<file path="config.mk">
export PLATFORM = ihp-sg13g2
export DESIGN_NAME = fifo_stream_reader_flat
export DESIGN_NICKNAME = d
export VERILOG_FILES = /design/src/rtl/fifo_stream_reader_pkg.sv /design/src/rtl/fifo_stream_reader_if.sv /design/src/rtl/fifo_stream_reader_skid_buf.sv /design/src/rtl/fifo_stream_reader.sv /design/src/flat_wrapper.sv
export SDC_FILE = /design/constraint.sdc
export NUM_CORES = 1
export LEC_CHECK = 0
export ABC_AREA = 0
export ABC_CLOCK_PERIOD_IN_PS = 2200
export BUFFER_PORTS_ARGS = -buffer_cell sg13g2_buf_4
export CAP_MARGIN = 5
export CORE_MARGIN = 17
export CORE_UTILIZATION = 28
export CTS_CLUSTER_DIAMETER = 100
export DETAILED_ROUTE_END_ITERATION = 6
export MAX_ROUTING_LAYER = Metal4
export SLEW_MARGIN = 15
export SYNTH_ARGS = -nofsm -noshare
export SYNTH_HDL_FRONTEND = slang
export SYNTH_SLANG_ARGS = --single-unit
export TNS_END_PERCENT = 20
</file>
<file path="constraint.sdc">
create_clock -name clk -period 2.2 [get_ports clk]
set_input_delay 0.33 -clock clk [delete_from_list [all_inputs] [get_ports clk]]
set_output_delay 0.33 -clock clk [all_outputs]
set_load 0.05 [all_outputs]
</file>
<file path="src/rtl/fifo_stream_reader_pkg.sv">
// Shared definitions for the FIFO read-side drain engine.
package fifo_stream_reader_pkg;

    // Data word width, matching the synchronous FIFO default.
    localparam int unsigned FIFO_WIDTH = 8;
    // Words the skid buffer holds; also the cap on buffered plus in-flight words.
    localparam int unsigned BUF_DEPTH  = 2;
    // Default width of the delivered-word counter.
    localparam int unsigned XFER_CNT_W = 16;

    // Buffer occupancy, 0..BUF_DEPTH.
    typedef logic [1:0] occ_t;

endpackage

</file>
<file path="src/rtl/fifo_stream_reader_if.sv">
// Valid/ready word stream between the drain engine and its consumer.
interface fifo_stream_reader_if #(
    parameter int unsigned WIDTH = 8
) ();

    logic             valid;
    logic             ready;
    logic [WIDTH-1:0] data;

    modport master (output valid, output data, input ready);
    modport slave  (input valid, input data, output ready);

endinterface

</file>
<file path="src/rtl/fifo_stream_reader_skid_buf.sv">
// Two-entry in-order buffer; the head entry drives the stream outputs directly.
module fifo_stream_reader_skid_buf
    import fifo_stream_reader_pkg::*;
#(
    parameter int unsigned WIDTH = FIFO_WIDTH
) (
    input  logic             clk,
    input  logic             rst,
    input  logic             push,
    input  logic [WIDTH-1:0] push_data,
    input  logic             pop,
    output logic             head_valid,
    output logic [WIDTH-1:0] head_data,
    output occ_t             occ
);

    logic [WIDTH-1:0] tail_q;
    logic [WIDTH-1:0] head_d;
    logic [WIDTH-1:0] tail_d;
    occ_t             occ_d;

    // Next-state: a landing word joins behind the head, or becomes head if the head leaves.
    always_comb begin
        head_d = head_data;
        tail_d = tail_q;
        occ_d  = occ;
        case (occ)
            2'd0: begin
                if (push) begin
                    head_d = push_data;
                    occ_d  = 2'd1;
                end
            end
            2'd1: begin
                if (push && pop) begin
                    head_d = push_data;
                end else if (push) begin
                    tail_d = push_data;
                    occ_d  = 2'd2;
                end else if (pop) begin
                    occ_d  = 2'd0;
                end
            end
            default: begin
                if (pop) begin
                    head_d = tail_q;
                    if (push) begin
                        tail_d = push_data;
                    end else begin
                        occ_d  = 2'd1;
                    end
                end
            end
        endcase
    end

    // Buffer registers; valid is registered from the next occupancy.
    always_ff @(posedge clk) begin
        if (rst) begin
            occ        <= '0;
            head_valid <= 1'b0;
            head_data  <= '0;
            tail_q     <= '0;
        end else begin
            occ        <= occ_d;
            head_valid <= (occ_d != 2'd0);
            head_data  <= head_d;
            tail_q     <= tail_d;
        end
    end

    // Occupancy must stay within 0..BUF_DEPTH.
    a_no_overflow: assert property (@(posedge clk) disable iff (rst)
        !(push && !pop && (occ == occ_t'(BUF_DEPTH))));
    a_no_underflow: assert property (@(posedge clk) disable iff (rst)
        !(pop && (occ == 2'd0)));

endmodule

</file>
<file path="src/rtl/fifo_stream_reader.sv">
// Read-side drain engine: pops a synchronous FIFO and streams words out on valid/ready.
module fifo_stream_reader
    import fifo_stream_reader_pkg::*;
#(
    parameter int unsigned WIDTH = FIFO_WIDTH,
    parameter int unsigned CNT_W = XFER_CNT_W
) (
    input  logic                 clk,
    input  logic                 rst,
    input  logic                 en,
    input  logic                 fifo_empty,
    output logic                 fifo_read,
    input  logic [WIDTH-1:0]     fifo_data,
    fifo_stream_reader_if.master m,
    output logic [CNT_W-1:0]     xfer_count,
    output logic                 idle
);

    occ_t             occ;
    logic             inflight;
    logic             pop;
    logic [2:0]       occ_after;
    logic             head_valid;
    logic [WIDTH-1:0] head_data;

    // Issue a read only when the word it returns is guaranteed a buffer slot;
    // m.ready feeds in combinationally so a pop frees its slot in the same cycle.
    always_comb begin
        pop       = head_valid & m.ready;
        occ_after = 3'(occ) + 3'(inflight) - 3'(pop);
        fifo_read = en & ~fifo_empty & ~rst & (occ_after < 3'(BUF_DEPTH));
        idle      = (occ == 2'd0) & ~inflight & (~en | fifo_empty);
    end

    // Read data arrives one cycle after the strobe.
    always_ff @(posedge clk) begin
        if (rst) begin
            inflight <= 1'b0;
        end else begin
            inflight <= fifo_read;
        end
    end

    // Count accepted output words, wrapping at 2^CNT_W.
    always_ff @(posedge clk) begin
        if (rst) begin
            xfer_count <= '0;
        end else if (pop) begin
            xfer_count <= xfer_count + CNT_W'(1);
        end
    end

    fifo_stream_reader_skid_buf #(
        .WIDTH (WIDTH)
    ) u_skid_buf (
        .clk        (clk),
        .rst        (rst),
        .push       (inflight),
        .push_data  (fifo_data),
        .pop        (pop),
        .head_valid (head_valid),
        .head_data  (head_data),
        .occ        (occ)
    );

    assign m.valid = head_valid;
    assign m.data  = head_data;

endmodule

</file>
<file path="src/flat_wrapper.sv">
// flat-port wrapper written by rule: the top's interface ports become plain ports
module fifo_stream_reader_flat import fifo_stream_reader_pkg::*;
#(
    parameter int unsigned WIDTH = FIFO_WIDTH,
    parameter int unsigned CNT_W = XFER_CNT_W
)
  (clk, rst, en, fifo_empty, fifo_read, fifo_data, xfer_count, idle, m_valid, m_data, m_ready);
  fifo_stream_reader_if #(.WIDTH(WIDTH)) m_i ();
  input  logic clk;
  input  logic rst;
  input  logic en;
  input  logic fifo_empty;
  output logic fifo_read;
  input  logic [WIDTH-1:0] fifo_data;
  output logic [CNT_W-1:0] xfer_count;
  output logic idle;
  output wire logic [$bits(m_i.valid)-1:0] m_valid;
  output wire logic [$bits(m_i.data)-1:0] m_data;
  input wire logic [$bits(m_i.ready)-1:0] m_ready;
  assign m_valid = m_i.valid;
  assign m_data = m_i.data;
  assign m_i.ready = m_ready;
  fifo_stream_reader #(.WIDTH(WIDTH), .CNT_W(CNT_W)) u_core (.clk(clk), .rst(rst), .en(en), .fifo_empty(fifo_empty), .fifo_read(fifo_read), .fifo_data(fifo_data), .m(m_i), .xfer_count(xfer_count), .idle(idle));
endmodule
</file>
<file path="ihp-sg13g2_excerpts/config.mk">
# Some lines of ihp-sg13g2/config.mk
# A value set with ?= is a default, which the design's own settings replace.
export DONT_USE_CELLS += \
sg13g2_lgcp_1 \
sg13g2_sighold \
sg13g2_slgcp_1 \
sg13g2_dfrbp_2
export IO_PLACER_V ?= Metal2
export IO_PLACER_H ?= Metal3
export CORE_MARGIN ?= 17.5
export PLACE_DENSITY ?= 0.65
export MIN_ROUTING_LAYER    ?= Metal2
export MAX_ROUTING_LAYER    ?= Metal5
</file>
<file path="ihp-sg13g2_excerpts/tech.lef">
# Some lines of ihp-sg13g2/lef/sg13g2_tech.lef
LAYER Metal1
  TYPE ROUTING ;
  DIRECTION HORIZONTAL ;
  PITCH 0.42 ;
  WIDTH 0.16 ;
END Metal1
LAYER Metal2
  TYPE ROUTING ;
  DIRECTION VERTICAL ;
  PITCH 0.48 ;
  WIDTH 0.20 ;
END Metal2
LAYER Metal3
  TYPE ROUTING ;
  DIRECTION HORIZONTAL ;
  PITCH 0.42 ;
  WIDTH 0.20 ;
END Metal3
LAYER Metal4
  TYPE ROUTING ;
  DIRECTION VERTICAL ;
  PITCH 0.48 ;
  WIDTH 0.20 ;
END Metal4
LAYER Metal5
  TYPE ROUTING ;
  DIRECTION HORIZONTAL ;
  PITCH 0.42 ;
  WIDTH 0.20 ;
END Metal5
# Some lines of ihp-sg13g2/lef/sg13g2_stdcell.lef
SITE CoreSite
  CLASS CORE ;
  SIZE 0.48 BY 3.78 ;
END CoreSite
</file>
<file path="ihp-sg13g2_excerpts/setRC.tcl">
# Some lines of ihp-sg13g2/setRC.tcl
# kohm/um and pF/um, for estimates until the routed wires are extracted.
set_layer_rc -layer Metal2 -resistance 2.53519E-03 -capacitance 1.69121E-04
set_layer_rc -layer Metal3 -resistance 1.54329E-03 -capacitance 1.82832E-04
set_layer_rc -layer Metal4 -resistance 6.31424E-04 -capacitance 1.66454E-04
set_layer_rc -layer Metal5 -resistance 6.84051E-04 -capacitance 8.57431E-05
set_wire_rc -signal -resistance 2.07259E-03 -capacitance 1.73072E-04
set_wire_rc -clock -resistance 2.48603E-03 -capacitance 1.44812E-04
</file>
<file path="ihp-sg13g2_excerpts/cells.lib">
/* Parts of the Liberty data used for synthesis and timing (excerpt, values as in the source). It
   holds, for a selection of cell families, the type with the most instances after synthesis of the
   first run. Some cells of the worst setup path after synthesis of the first run are included. Some
   of that path's arcs have their delay table, with only the index points near the path's slews and
   loads. Where several tables fit an arc's edges, the slowest sets its delay; tables that set no
   delay on this path are left out. Other cells, attributes and tables are omitted. */
/* ihp-sg13g2/lib/sg13g2_stdcell_typ_1p20V_25C.lib */
library (sg13g2_stdcell_typ_1p20V_25C) {
  delay_model : table_lookup;
  capacitive_load_unit (1,pf);
  leakage_power_unit : "1pW";
  time_unit : "1ns";
  voltage_unit : "1V";
  input_threshold_pct_fall : 50;
  input_threshold_pct_rise : 50;
  nom_temperature : 25;
  nom_voltage : 1.2;
  output_threshold_pct_fall : 50;
  output_threshold_pct_rise : 50;
  slew_lower_threshold_pct_fall : 20;
  slew_lower_threshold_pct_rise : 20;
  slew_upper_threshold_pct_fall : 80;
  slew_upper_threshold_pct_rise : 80;
  operating_conditions (sg13g2_stdcell_typ_1p20V_25C) {
    process : 1;
    temperature : 25;
    voltage : 1.2;
  }
  lu_table_template (TIMING_DELAY_7x7ds1) {
    variable_1 : input_net_transition;
    variable_2 : total_output_net_capacitance;
  }
  cell (sg13g2_buf_1) {
    area : 7.2576;
    cell_leakage_power : 110.317;
    pin (X) {
      direction : "output";
      function : "A";
    }
    pin (A) {
      direction : "input";
      capacitance : 0.00226339;
    }
  }
  cell (sg13g2_dfrbpq_1) {
    area : 48.9888;
    cell_leakage_power : 510.516;
    pin (Q) {
      direction : "output";
      function : "IQ";
      timing () {
        related_pin : "CLK";
        timing_sense : non_unate;
        timing_type : rising_edge;
        cell_rise (TIMING_DELAY_7x7ds1) {
          index_1 ("0.0186, 0.0966");
          index_2 ("0.0234, 0.039, 0.0648, 0.108");
          values ( \
            "0.221556, 0.264872, 0.336742, 0.456284", \
            "0.259702, 0.303134, 0.374646, 0.494267" \
          );
        }
      }
    }
    pin (CLK) {
      direction : "input";
      capacitance : 0.00276968;
    }
    pin (D) {
      direction : "input";
      capacitance : 0.00141962;
    }
    pin (RESET_B) {
      direction : "input";
      capacitance : 0.00508666;
    }
    ff (IQ,IQN) {
      clear : "RESET_B'";
      clocked_on : "CLK";
      next_state : "D";
    }
  }
  cell (sg13g2_mux2_1) {
    area : 18.144;
    cell_leakage_power : 246.339;
    pin (X) {
      direction : "output";
      function : "(!S*A0)+(S*A1)";
      timing () {
        related_pin : "S";
        timing_sense : negative_unate;
        timing_type : combinational;
        when : "(A0 * !A1)";
        cell_fall (TIMING_DELAY_7x7ds1) {
          index_1 ("0.0186, 0.0966");
          index_2 ("0.001, 0.0234");
          values ( \
            "0.138607, 0.204684", \
            "0.171992, 0.237997" \
          );
        }
      }
    }
    pin (A0) {
      direction : "input";
      capacitance : 0.00278055;
    }
    pin (A1) {
      direction : "input";
      capacitance : 0.00288461;
    }
    pin (S) {
      direction : "input";
      capacitance : 0.00505031;
    }
  }
  cell (sg13g2_nand2_2) {
    area : 10.8864;
    pin (Y) {
      direction : "output";
      function : "!(A*B)";
      timing () {
        related_pin : "A";
        timing_sense : negative_unate;
        timing_type : combinational;
        cell_fall (TIMING_DELAY_7x7ds1) {
          index_1 ("0.0966, 0.174, 0.3294");
          index_2 ("0.001, 0.0468");
          values ( \
            "0.0486642, 0.169885", \
            "0.0604594, 0.205843", \
            "0.0763355, 0.262417" \
          );
        }
      }
    }
    pin (A) {
      direction : "input";
      capacitance : 0.00559162;
    }
    pin (B) {
      direction : "input";
      capacitance : 0.00571313;
    }
  }
  cell (sg13g2_nor2_1) {
    area : 7.2576;
    cell_leakage_power : 82.9235;
    pin (Y) {
      direction : "output";
      function : "!(A+B)";
      timing () {
        related_pin : "B";
        timing_sense : negative_unate;
        timing_type : combinational;
        cell_rise (TIMING_DELAY_7x7ds1) {
          index_1 ("0.0186, 0.0966, 0.174");
          index_2 ("0.001, 0.0234");
          values ( \
            "0.0354437, 0.167884", \
            "0.0583183, 0.203188", \
            "0.0706742, 0.236449" \
          );
        }
      }
    }
    pin (A) {
      direction : "input";
      capacitance : 0.00304068;
    }
    pin (B) {
      direction : "input";
      capacitance : 0.00291906;
    }
  }
  cell (sg13g2_nor4_1) {
    area : 10.8864;
    pin (Y) {
      direction : "output";
      function : "!(A+B+C+D)";
      timing () {
        related_pin : "D";
        timing_sense : negative_unate;
        timing_type : combinational;
        cell_rise (TIMING_DELAY_7x7ds1) {
          index_1 ("0.0186, 0.0966");
          index_2 ("0.039, 0.0648");
          values ( \
            "0.524092, 0.827121", \
            "0.550425, 0.854404" \
          );
        }
      }
    }
    pin (A) {
      direction : "input";
      capacitance : 0.00298675;
    }
    pin (B) {
      direction : "input";
      capacitance : 0.003003;
    }
    pin (C) {
      direction : "input";
      capacitance : 0.00297233;
    }
    pin (D) {
      direction : "input";
      capacitance : 0.00283259;
    }
  }
  cell (sg13g2_xnor2_1) {
    area : 14.5152;
    cell_leakage_power : 194.767;
    pin (Y) {
      direction : "output";
      function : "!(A^B)";
    }
    pin (A) {
      direction : "input";
      capacitance : 0.00562179;
    }
    pin (B) {
      direction : "input";
      capacitance : 0.00508831;
    }
  }
}
</file>
======== Cells and area after synthesis of the first run, for the excerpt's cell types ========
instances and area
  library cell      number  area of all instances (sq um)
  dfrbpq_1          36      1763.6
  nor2_1            35      254.0
  mux2_1            19      344.7
  buf_1             11      79.8
  xnor2_1           9       130.6
  nor4_1            6       65.3
  nand2_2           1       10.9
  other types (20)  74      725.8
  total             191     3374.8

======== Slew, load and delay along the worst setup path after synthesis of the first run ========
No wires, ideal clock.
launch
  path kind ............................... reg2out
  clock arrival at the launching flip-flop .. 0.0000 ns
arcs
  library cell  arc     edge in and out  slew at the input (ns)  fanout  output load (pF)  cell delay (ns)  arrival at the output (ns)
  dfrbpq_1      CLK->Q  rise->rise       0.0000                  5       0.0639            0.3252           0.3252
  nand2_2       A->Y    rise->fall       0.2654                  9       0.0286            0.1720           0.4972
  nor2_1        B->Y    fall->rise       0.1353                  1       0.0051            0.0929           0.5901
  mux2_1        S->X    rise->fall       0.0804                  2       0.0055            0.1783           0.7684
  nor4_1        D->Y    fall->rise       0.0452                  1       0.0500            0.6624           1.4308
at the end point
  data arrival time ....................... 1.4308 ns
  required time ........................... 1.8700 ns
  setup slack ............................. 0.4392 ns

==> results of run 1 <==
-- report_power, final --
group	internal, µW	switching, µW
clock network	155	158
logic	44.7	60.8
registers	902	6.91
-- final cells by class --
type                       instances  area, µm²
clock inverter                     4       21.8
timing repair buffer              48        631
inverter                           2       10.9
tie                               36        261
sequential                        36       1760
multi-input combinational        141       1510
clock buffer                       9        131
fill                             738       7250
-- kinds of logic after synthesis --
kind of cell | after synthesis | share of synthesized area [%]
multiplexers | 19 | 10.2
other | 1 | 0.215
XOR/XNOR | 14 | 6.02
AND/OR/NAND/NOR | 98 | 25.6
flip-flops | 36 | 52.3
buffers and inverters | 13 | 2.69
AO/OA/AOI/OAI | 10 | 2.96
-- stage by stage --
step | setup slack [ns] | instance area (µm²) | std cells
2_1_floorplan | 0.439 | 3630 | 226
3_3_place_gp | 0.829 | 4180 | 263
3_5_place_dp | 0.836 | 4180 | 263
4_1_cts | 0.725 | 4330 | 276
5_1_grt | 0.627 | 4330 | 276
6_report | 0.724 | 4330 | 276
-- critical path: stages (launching register included) --
cell	delay (ns)
dfrbpq_1	0.18
buf_1	0.15
nor2_1	0.13
mux2_1	0.15
nor4_1	0.12
buf_4	0.17
-- worst max path at each step --
stage	startpoint	endpoint
after floorplan	u_core.u_skid_buf.head_valid	fifo_read
after global placement	m_ready	fifo_read
after detailed placement	m_ready	u_core.xfer_count[11]
after CTS	u_core.u_skid_buf.occ[1]	fifo_read
after global routing	u_core.u_skid_buf.occ[1]	fifo_read
final	u_core.u_skid_buf.occ[1]	fifo_read
-- flip-flops by register name, indices dropped and copies added, names as in the netlist --
register,count
u_core.inflight,1
u_core.u_skid_buf.head_valid,1
u_core.u_skid_buf.occ,2
u_core.xfer_count,16
u_core.u_skid_buf.head_data,8
u_core.u_skid_buf.tail_q,8
-- layer usage --
layer	share of wire (%)	GRT usage, %	up-vias
Metal3	40	5.82	6
Metal1	-	-	803
Metal4	0.58	0	0
Metal2	60	11.1	610
Metal5	0	-	-
-- synthesized netlist by cell type, types with 2 or more instances --
library cell  number  area share, %
o21ai_1            3           0.81
nand2_1            6            1.3
nor2_1            35            7.5
xnor2_1            9            3.9
a21oi_1            5            1.3
nor4_1             6            1.9
and2_1             4            1.1
dfrbpq_1          36             52
inv_1              2           0.32
nor3_1            10            2.7
buf_1             11            2.4
mux2_1            19             10
xor2_1             5            2.2
nand3_1            4            1.1
nor2b_1           19            5.1
nand4_1            6            1.9
==> results.toml, run 1 <==
[clocking]
postCtsSetupBuffers = 0
path_clk_slew_ns = 0.04
numCtsBuffers = 9
cts_root_buf = "buf_4"
cts_tree = "built"
htree_levels = 3
clockBufferDepth = 2
cts_num_sinks = 36
cts_hold_buf = 0
clkLatencyLatePin_ns = 0.23
cts_resized = 0

[global_route]
grt_max_degree = 9
overflow = 0
grt_pass1_wl_um = 9230
grt_usage_pct = 5.66
grt_pass1_vias = 1488
grt_antenna_before_repair = 0

[detailed_routing]
wl_per_cell_um = 21.3
drc = 0
vias = 1419
totalWireLength_um = 5870
wl_metal2_um = 3500
ant_nets = 0
wl_metal3_um = 2330
dr.pass1.iters = 4
wl_metal4_um = 34
drtIter0Drc = 79
viasPerCell = 5.14

[layout]
fin_util_pct = 37.4
layout_common_cells = "buf_4, dfrbpq_1, tiehi"
antenna_cells = 0
finalNetCount = 287
area_growth_pct = 28.4
drive_gt1_share_pct = 18.5
layout_commonest_cell = "buf_4"

[min_path]
min_from = "rst"
min_path_cells = 2
hp-class = "in2reg"
worstHoldEndpoint = "u_core.u_skid_buf.head_data[2]"

[sta]
drv_slew = 0
relSlewSlack_pct = 84.3
drv_fanout = 0
setup_tns_ns = 0
clock_skew_ns = 0.00407
rsz0062_at_grt = "false"
fin_hold_ws_ns = 0.269
setup_viol = 0
finalHoldViolations = 0
fmax_mhz = 678
worst_pin_slew_ns = 0.393
min_period_over_period_pct = 67.1
period_needed_ns = 1.48

[synth]
ys_ff_latch = 36
synth_ff_type = "dfrbpq_1"
synth_cell_types = 27
postSynthCellCount = 191
netlist_area_um2 = 3370
avgSynthCellArea_um2 = 17.7
ys_seq_area_share_pct = 52.3
yosysWarnings = 1

[floorplan]
nWellTaps = 0
start_util_pct = 29.1
io_pins = 40
die_h_um = 144
coreArea_um2 = 11600
die_x_um = 144
dieArea_um2 = 20700
std_cell_rows = 28

[power_and_ir_drop]
power_density_nw_per_um2 = 306
power_uw = 1330
peakVddDrop_mv = 1.33
p_leak_uw = 0.473

[critical_path]
r2r-end = "u_core.xfer_count[11]"
r2r_slack_ns = 0.95
cp.arrival_ns = 1.15
setup.worst_path.end_class = "output pin"
crit_path_start_kind = "flip-flop"
r2r_cells = 4
crit_type = "reg2out"
critPathMaxFanout = 8
crit_required_ns = 1.87
r2r_start = "u_core.xfer_count[4]"

[status]
outcome = "complete, no violations"

[placed_design]
dp_hpwl_um = 4530
numPortBuffers = 39
gp_congestion = 0.573

[flow_run]
cap_violations = 0
Note: power is estimated with default switching activity, not from simulation.
==> run 2, diff against run 1 <==
--- a/config.mk
+++ b/config.mk
@@ -6,7 +6,7 @@
 export NUM_CORES = 1
 export LEC_CHECK = 0
 export ABC_AREA = 0
-export ABC_CLOCK_PERIOD_IN_PS = 2200
+export ABC_CLOCK_PERIOD_IN_PS = 1400
 export BUFFER_PORTS_ARGS = -buffer_cell sg13g2_buf_4
 export CAP_MARGIN = 5
 export CORE_MARGIN = 17
==> constraint.sdc (replaced) <==
create_clock -name clk -period 1.4 [get_ports clk]
set_input_delay 0.21 -clock clk [delete_from_list [all_inputs] [get_ports clk]]
set_output_delay 0.21 -clock clk [all_outputs]
set_load 0.05 [all_outputs]
==> results.toml, run 2 (synthesized netlist as in run 1, its figures left out) <==
[placed_design]
numPortBuffers = 39
dp_hpwl_um = 4630
gp_congestion = 0.576
dpl_worst_slack_ns = 0.267

[sta]
relSlewSlack_pct = 90.2
fin_hold_ws_ns = 0.157
drv_slew = 0
setup_viol = 0
setup_ws_ns = 0.133
clock_skew_ns = 0.00366
min_period_over_period_pct = 90.5
fmax_mhz = 789
setup_tns_ns = 0
worst_pin_slew_ns = 0.246
drv_fanout = 0
rsz0062_at_grt = "false"
period_needed_ns = 1.27
finalHoldViolations = 0

[clocking]
cts_num_sinks = 36
htree_levels = 3
numCtsBuffers = 9
clockBufferDepth = 2
path_clk_slew_ns = 0.04
clkLatencyLatePin_ns = 0.23
cts_root_buf = "buf_4"
cts_hold_buf = 0
cts_tree = "built"

[global_route]
overflow = 0
grt_pass1_vias = 1584
grt_pass1_wl_um = 9530
grt_max_degree = 9
grt_antenna_before_repair = 0
grt_usage_pct = 5.95

[power_and_ir_drop]
power_density_nw_per_um2 = 470
peakVddDrop_mv = 3.20
p_leak_uw = 0.467
power_uw = 2080

[layout]
layout_common_cells = "buf_4, tiehi, dfrbpq_1"
num-fill-cells = 735
fin_util_pct = 38.2
area_growth_pct = 31.2
finalNetCount = 296
top_regs = "u_core.xfer_count x16, u_core.u_skid_buf.head_data x8, u_core.u_skid_buf.tail_q x8"
antenna_cells = 0
largest_register_ff_count = 16
drive_gt1_share_pct = 19.6
layout_commonest_cell = "buf_4"
top_register = "u_core.xfer_count"

[critical_path]
crit_path_start_kind = "flip-flop"
startpoint = "u_core.u_skid_buf.head_valid"
crit_required_ns = 1.19
crit_slowest_cell = "dfrbpq_2"
max_stage_delay_ns = 0.21
critPathMaxFanout = 5
crit_type = "reg2out"
r2r_start = "u_core.xfer_count[4]"
cp.arrival_ns = 1.06
setup.worst_path.end_class = "output pin"
crit_path_cell_trace = "nand2_2 > nor2_1 > mux2_1 > nor4_2 > buf_8"

[detailed_routing]
totalWireLength_um = 6050
ant_nets = 0
wl_per_cell_um = 21.2
drc = 0
drtIter0Drc = 42
vias = 1440
viasPerCell = 5.05
dr.pass1.iters = 3

[floorplan]
std_cell_rows = 28
nWellTaps = 0
die_h_um = 144
coreArea_um2 = 11600
start_util_pct = 29.1
die_x_um = 144
dieArea_um2 = 20700
io_pins = 40

[status]
outcome = "complete, no violations"

[min_path]
min_from = "rst"
hp-class = "in2reg"

[flow_run]
cap_violations = 0
run 2: per-layer routing:
metal	track usage, %	wire length [µm]
Metal5	-	0
Metal4	0	25
Metal3	6.31	2460
Metal2	11.4	3570
run 2: layout make-up:
class	count	area, µm²	share of cell area (%)
multi-input cells	141	1530	34.5
tie cells	36	261	5.90
repair buffers	57	709	16.0
inverters	2	10.9	0.246
flip-flops and latches	36	1770	39.9
clock buffers	9	131	2.95
clock inverters	4	21.8	0.492
run 2: final timing paths:
path / endpoint / slack [ns] / depth (start not counted)
hold reg to reg: u_core.u_skid_buf.head_data[5] / 0.32 / 2
hold / removal: u_core.u_skid_buf.head_data[1] / 0.16 / 2
setup / recovery: fifo_read / 0.13 / 5
setup reg to reg: u_core.xfer_count[15] / 0.29 / 5
run 2: stage by stage:
stage	instance area, µm²	cells
global placement	4240	269
CTS	4390	282
global route	4430	285
floorplan	3640	226
detailed placement	4240	269
finish	4430	285
run 2: report_power, final:
part | total [µW] | switching (µW) | internal (µW)
Combinational | 173 | 98.9 | 74.4
Sequential | 1430 | 11.1 | 1420
Clock | 479 | 235 | 243
run 2: timing repair:
item	in CTS	in global routing
endpoints found under the setup margin	0	1
resized for setup	0	4
setup buffers	0	3
run 2: worst max-delay path: cells and delay by family, from the launching register on:
kind	cells	cell delay, ns
and+or+nand+nor	3	0.30
DFF	1	0.21
muxes	1	0.19
buffers and inverters	1	0.13
==> run 3, diff against run 2 <==
--- a/config.mk
+++ b/config.mk
@@ -11,9 +11,11 @@
 export CAP_MARGIN = 5
 export CORE_MARGIN = 17
 export CORE_UTILIZATION = 28
+export CTS_BUF_LIST = sg13g2_buf_2
 export CTS_CLUSTER_DIAMETER = 100
 export DETAILED_ROUTE_END_ITERATION = 6
 export MAX_ROUTING_LAYER = Metal4
+export REMOVE_ABC_BUFFERS = 1
 export SLEW_MARGIN = 15
 export SYNTH_ARGS = -nofsm -noshare
 export SYNTH_HDL_FRONTEND = slang
==> results.toml, run 3 (synthesized netlist as in run 1, its figures left out) <==
[status]
outcome = "complete, no violations"

[critical_path]
crit_type = "reg2out"
crit_slowest_cell = "dfrbpq_2"
setup.worst_path.end_class = "output pin"
cp.arrival_ns = 1.05
max_stage_delay_ns = 0.22
crit_required_ns = 1.19
crit_path_cell_trace = "nand2_2 > nor2_2 > mux2_1 > nor4_2 > buf_8"
critPathMaxFanout = 5
crit_path_start_kind = "flip-flop"

[sta]
drv_slew = 0
drv_fanout = 0
rsz0062_at_grt = "false"
relSlewSlack_pct = 89.2
min_period_over_period_pct = 89.9
setup_ws_ns = 0.142
worst_pin_slew_ns = 0.270
period_needed_ns = 1.26
setup_viol = 0
finalHoldViolations = 0
clock_skew_ns = 0.00806
fmax_mhz = 795

[global_route]
use_metal4_pct = 0
grt_pass1_wl_um = 9480
use_metal3_pct = 7.06
grt_usage_pct = 6.04
grt_pass1_vias = 1546
grt_max_degree = 9
grt_antenna_before_repair = 0
grt-busiest-layer = "Metal2"
overflow = 0
grt_use_metal2_pct = 10.8

[floorplan]
dieArea_um2 = 20700
nWellTaps = 0
die_h_um = 144
start_util_pct = 29.1
io_pins = 40
std_cell_rows = 28
die_x_um = 144
coreArea_um2 = 11600

[layout]
fin_util_pct = 37.5
finalNetCount = 292
layout_common_cells = "buf_4, tiehi, dfrbpq_1"
area_growth_pct = 28.8
antenna_cells = 0
top_register = "u_core.xfer_count"
top_regs = "u_core.xfer_count x16, u_core.u_skid_buf.head_data x8, u_core.u_skid_buf.tail_q x8"
layout_commonest_cell = "buf_4"
drive_gt1_share_pct = 19.2
largest_register_ff_count = 16

[clocking]
path_clk_slew_ns = 0.06
cts_tree = "built"
htree_levels = 3
cts_num_sinks = 36
cts_root_buf = "buf_2"
clkLatencyLatePin_ns = 0.25
numCtsBuffers = 9
cts_hold_buf = 0
clockBufferDepth = 2

[power_and_ir_drop]
p_leak_uw = 0.471
peakVddDrop_mv = 2.27
power_density_nw_per_um2 = 452

[placed_design]
dpl_worst_slack_ns = 0.275
numPortBuffers = 39
dp_hpwl_um = 4520
gp_congestion = 0.593

[min_path]
hp-class = "in2reg"

[detailed_routing]
drtIter0Drc = 73
viasPerCell = 5.17
wl_metal3_um = 2750
ant_nets = 0
wl_per_cell_um = 21.2
wl_metal4_um = 20
drc = 0
wl_metal2_um = 3190
vias = 1452
dr.pass1.iters = 4
totalWireLength_um = 5950

[flow_run]
cap_violations = 0
run 3: where the power goes:
part           total, µW  internal, µW  switching [µW]
logic                170          72.9            96.6
clock network        373           135             238
registers           1420          1410            10.8
total               1960          1620             345
run 3: what timing repair did:
item / in CTS / in global routing
endpoints found under the setup margin: 0 / 1
setup buffers: 0 / 0
gates resized for setup: 0 / 4
run 3: path summary, 6_finish.rpt:
kind / from / end / slack [ns] / depth (start not counted)
worst min register to register: u_core.u_skid_buf.head_data[2] / u_core.u_skid_buf.head_data[2] / 0.32 / 2
worst max-delay path: u_core.u_skid_buf.head_valid / fifo_read / 0.14 / 5
worst min-delay path: en / u_core.inflight / 0.17 / 3
worst max register to register: u_core.u_skid_buf.occ[1] / u_core.u_skid_buf.tail_q[3] / 0.30 / 5
run 3: critical path, delay by kind of cell, from the launching register on:
kind          cells  cell delay, ns
buf+inv           1            0.13
flops             1            0.22
simple gates      3            0.27
mux               1            0.18
run 3: layout make-up:
class,instances,area [µm²]
fill,741,7240
sequential,36,1770
multi-input combinational,141,1530
timing repair buffer,53,677
tie,36,261
clock buffer,9,81.6
clock inverter,4,21.8
inverter,2,10.9
run 3: metrics by stage:
step / cells / instance area, µm² / power, µW / TNS, ns / hold WS (ns)
final: 281 / 4350 / 1960 / 0 / 0.168
after global routing: 281 / 4350 / 2040 / 0 / 0.132
after CTS: 281 / 4320 / 1990 / 0 / 0.134
after detailed placement: 268 / 4220 / 1610 / 0 / 0.306
after global placement: 268 / 4220 / 1610 / 0 / 0.304
after floorplan: 215 / 3550 / 1540 / -0.242 / 0.263
run 3: per-layer routing:
layer / vias to the layer above / part of all wire, %
Metal2: 632 / 54
Metal4: 0 / 0.34
Metal1: 814 / -
Metal5: - / 0
Metal3: 6 / 46
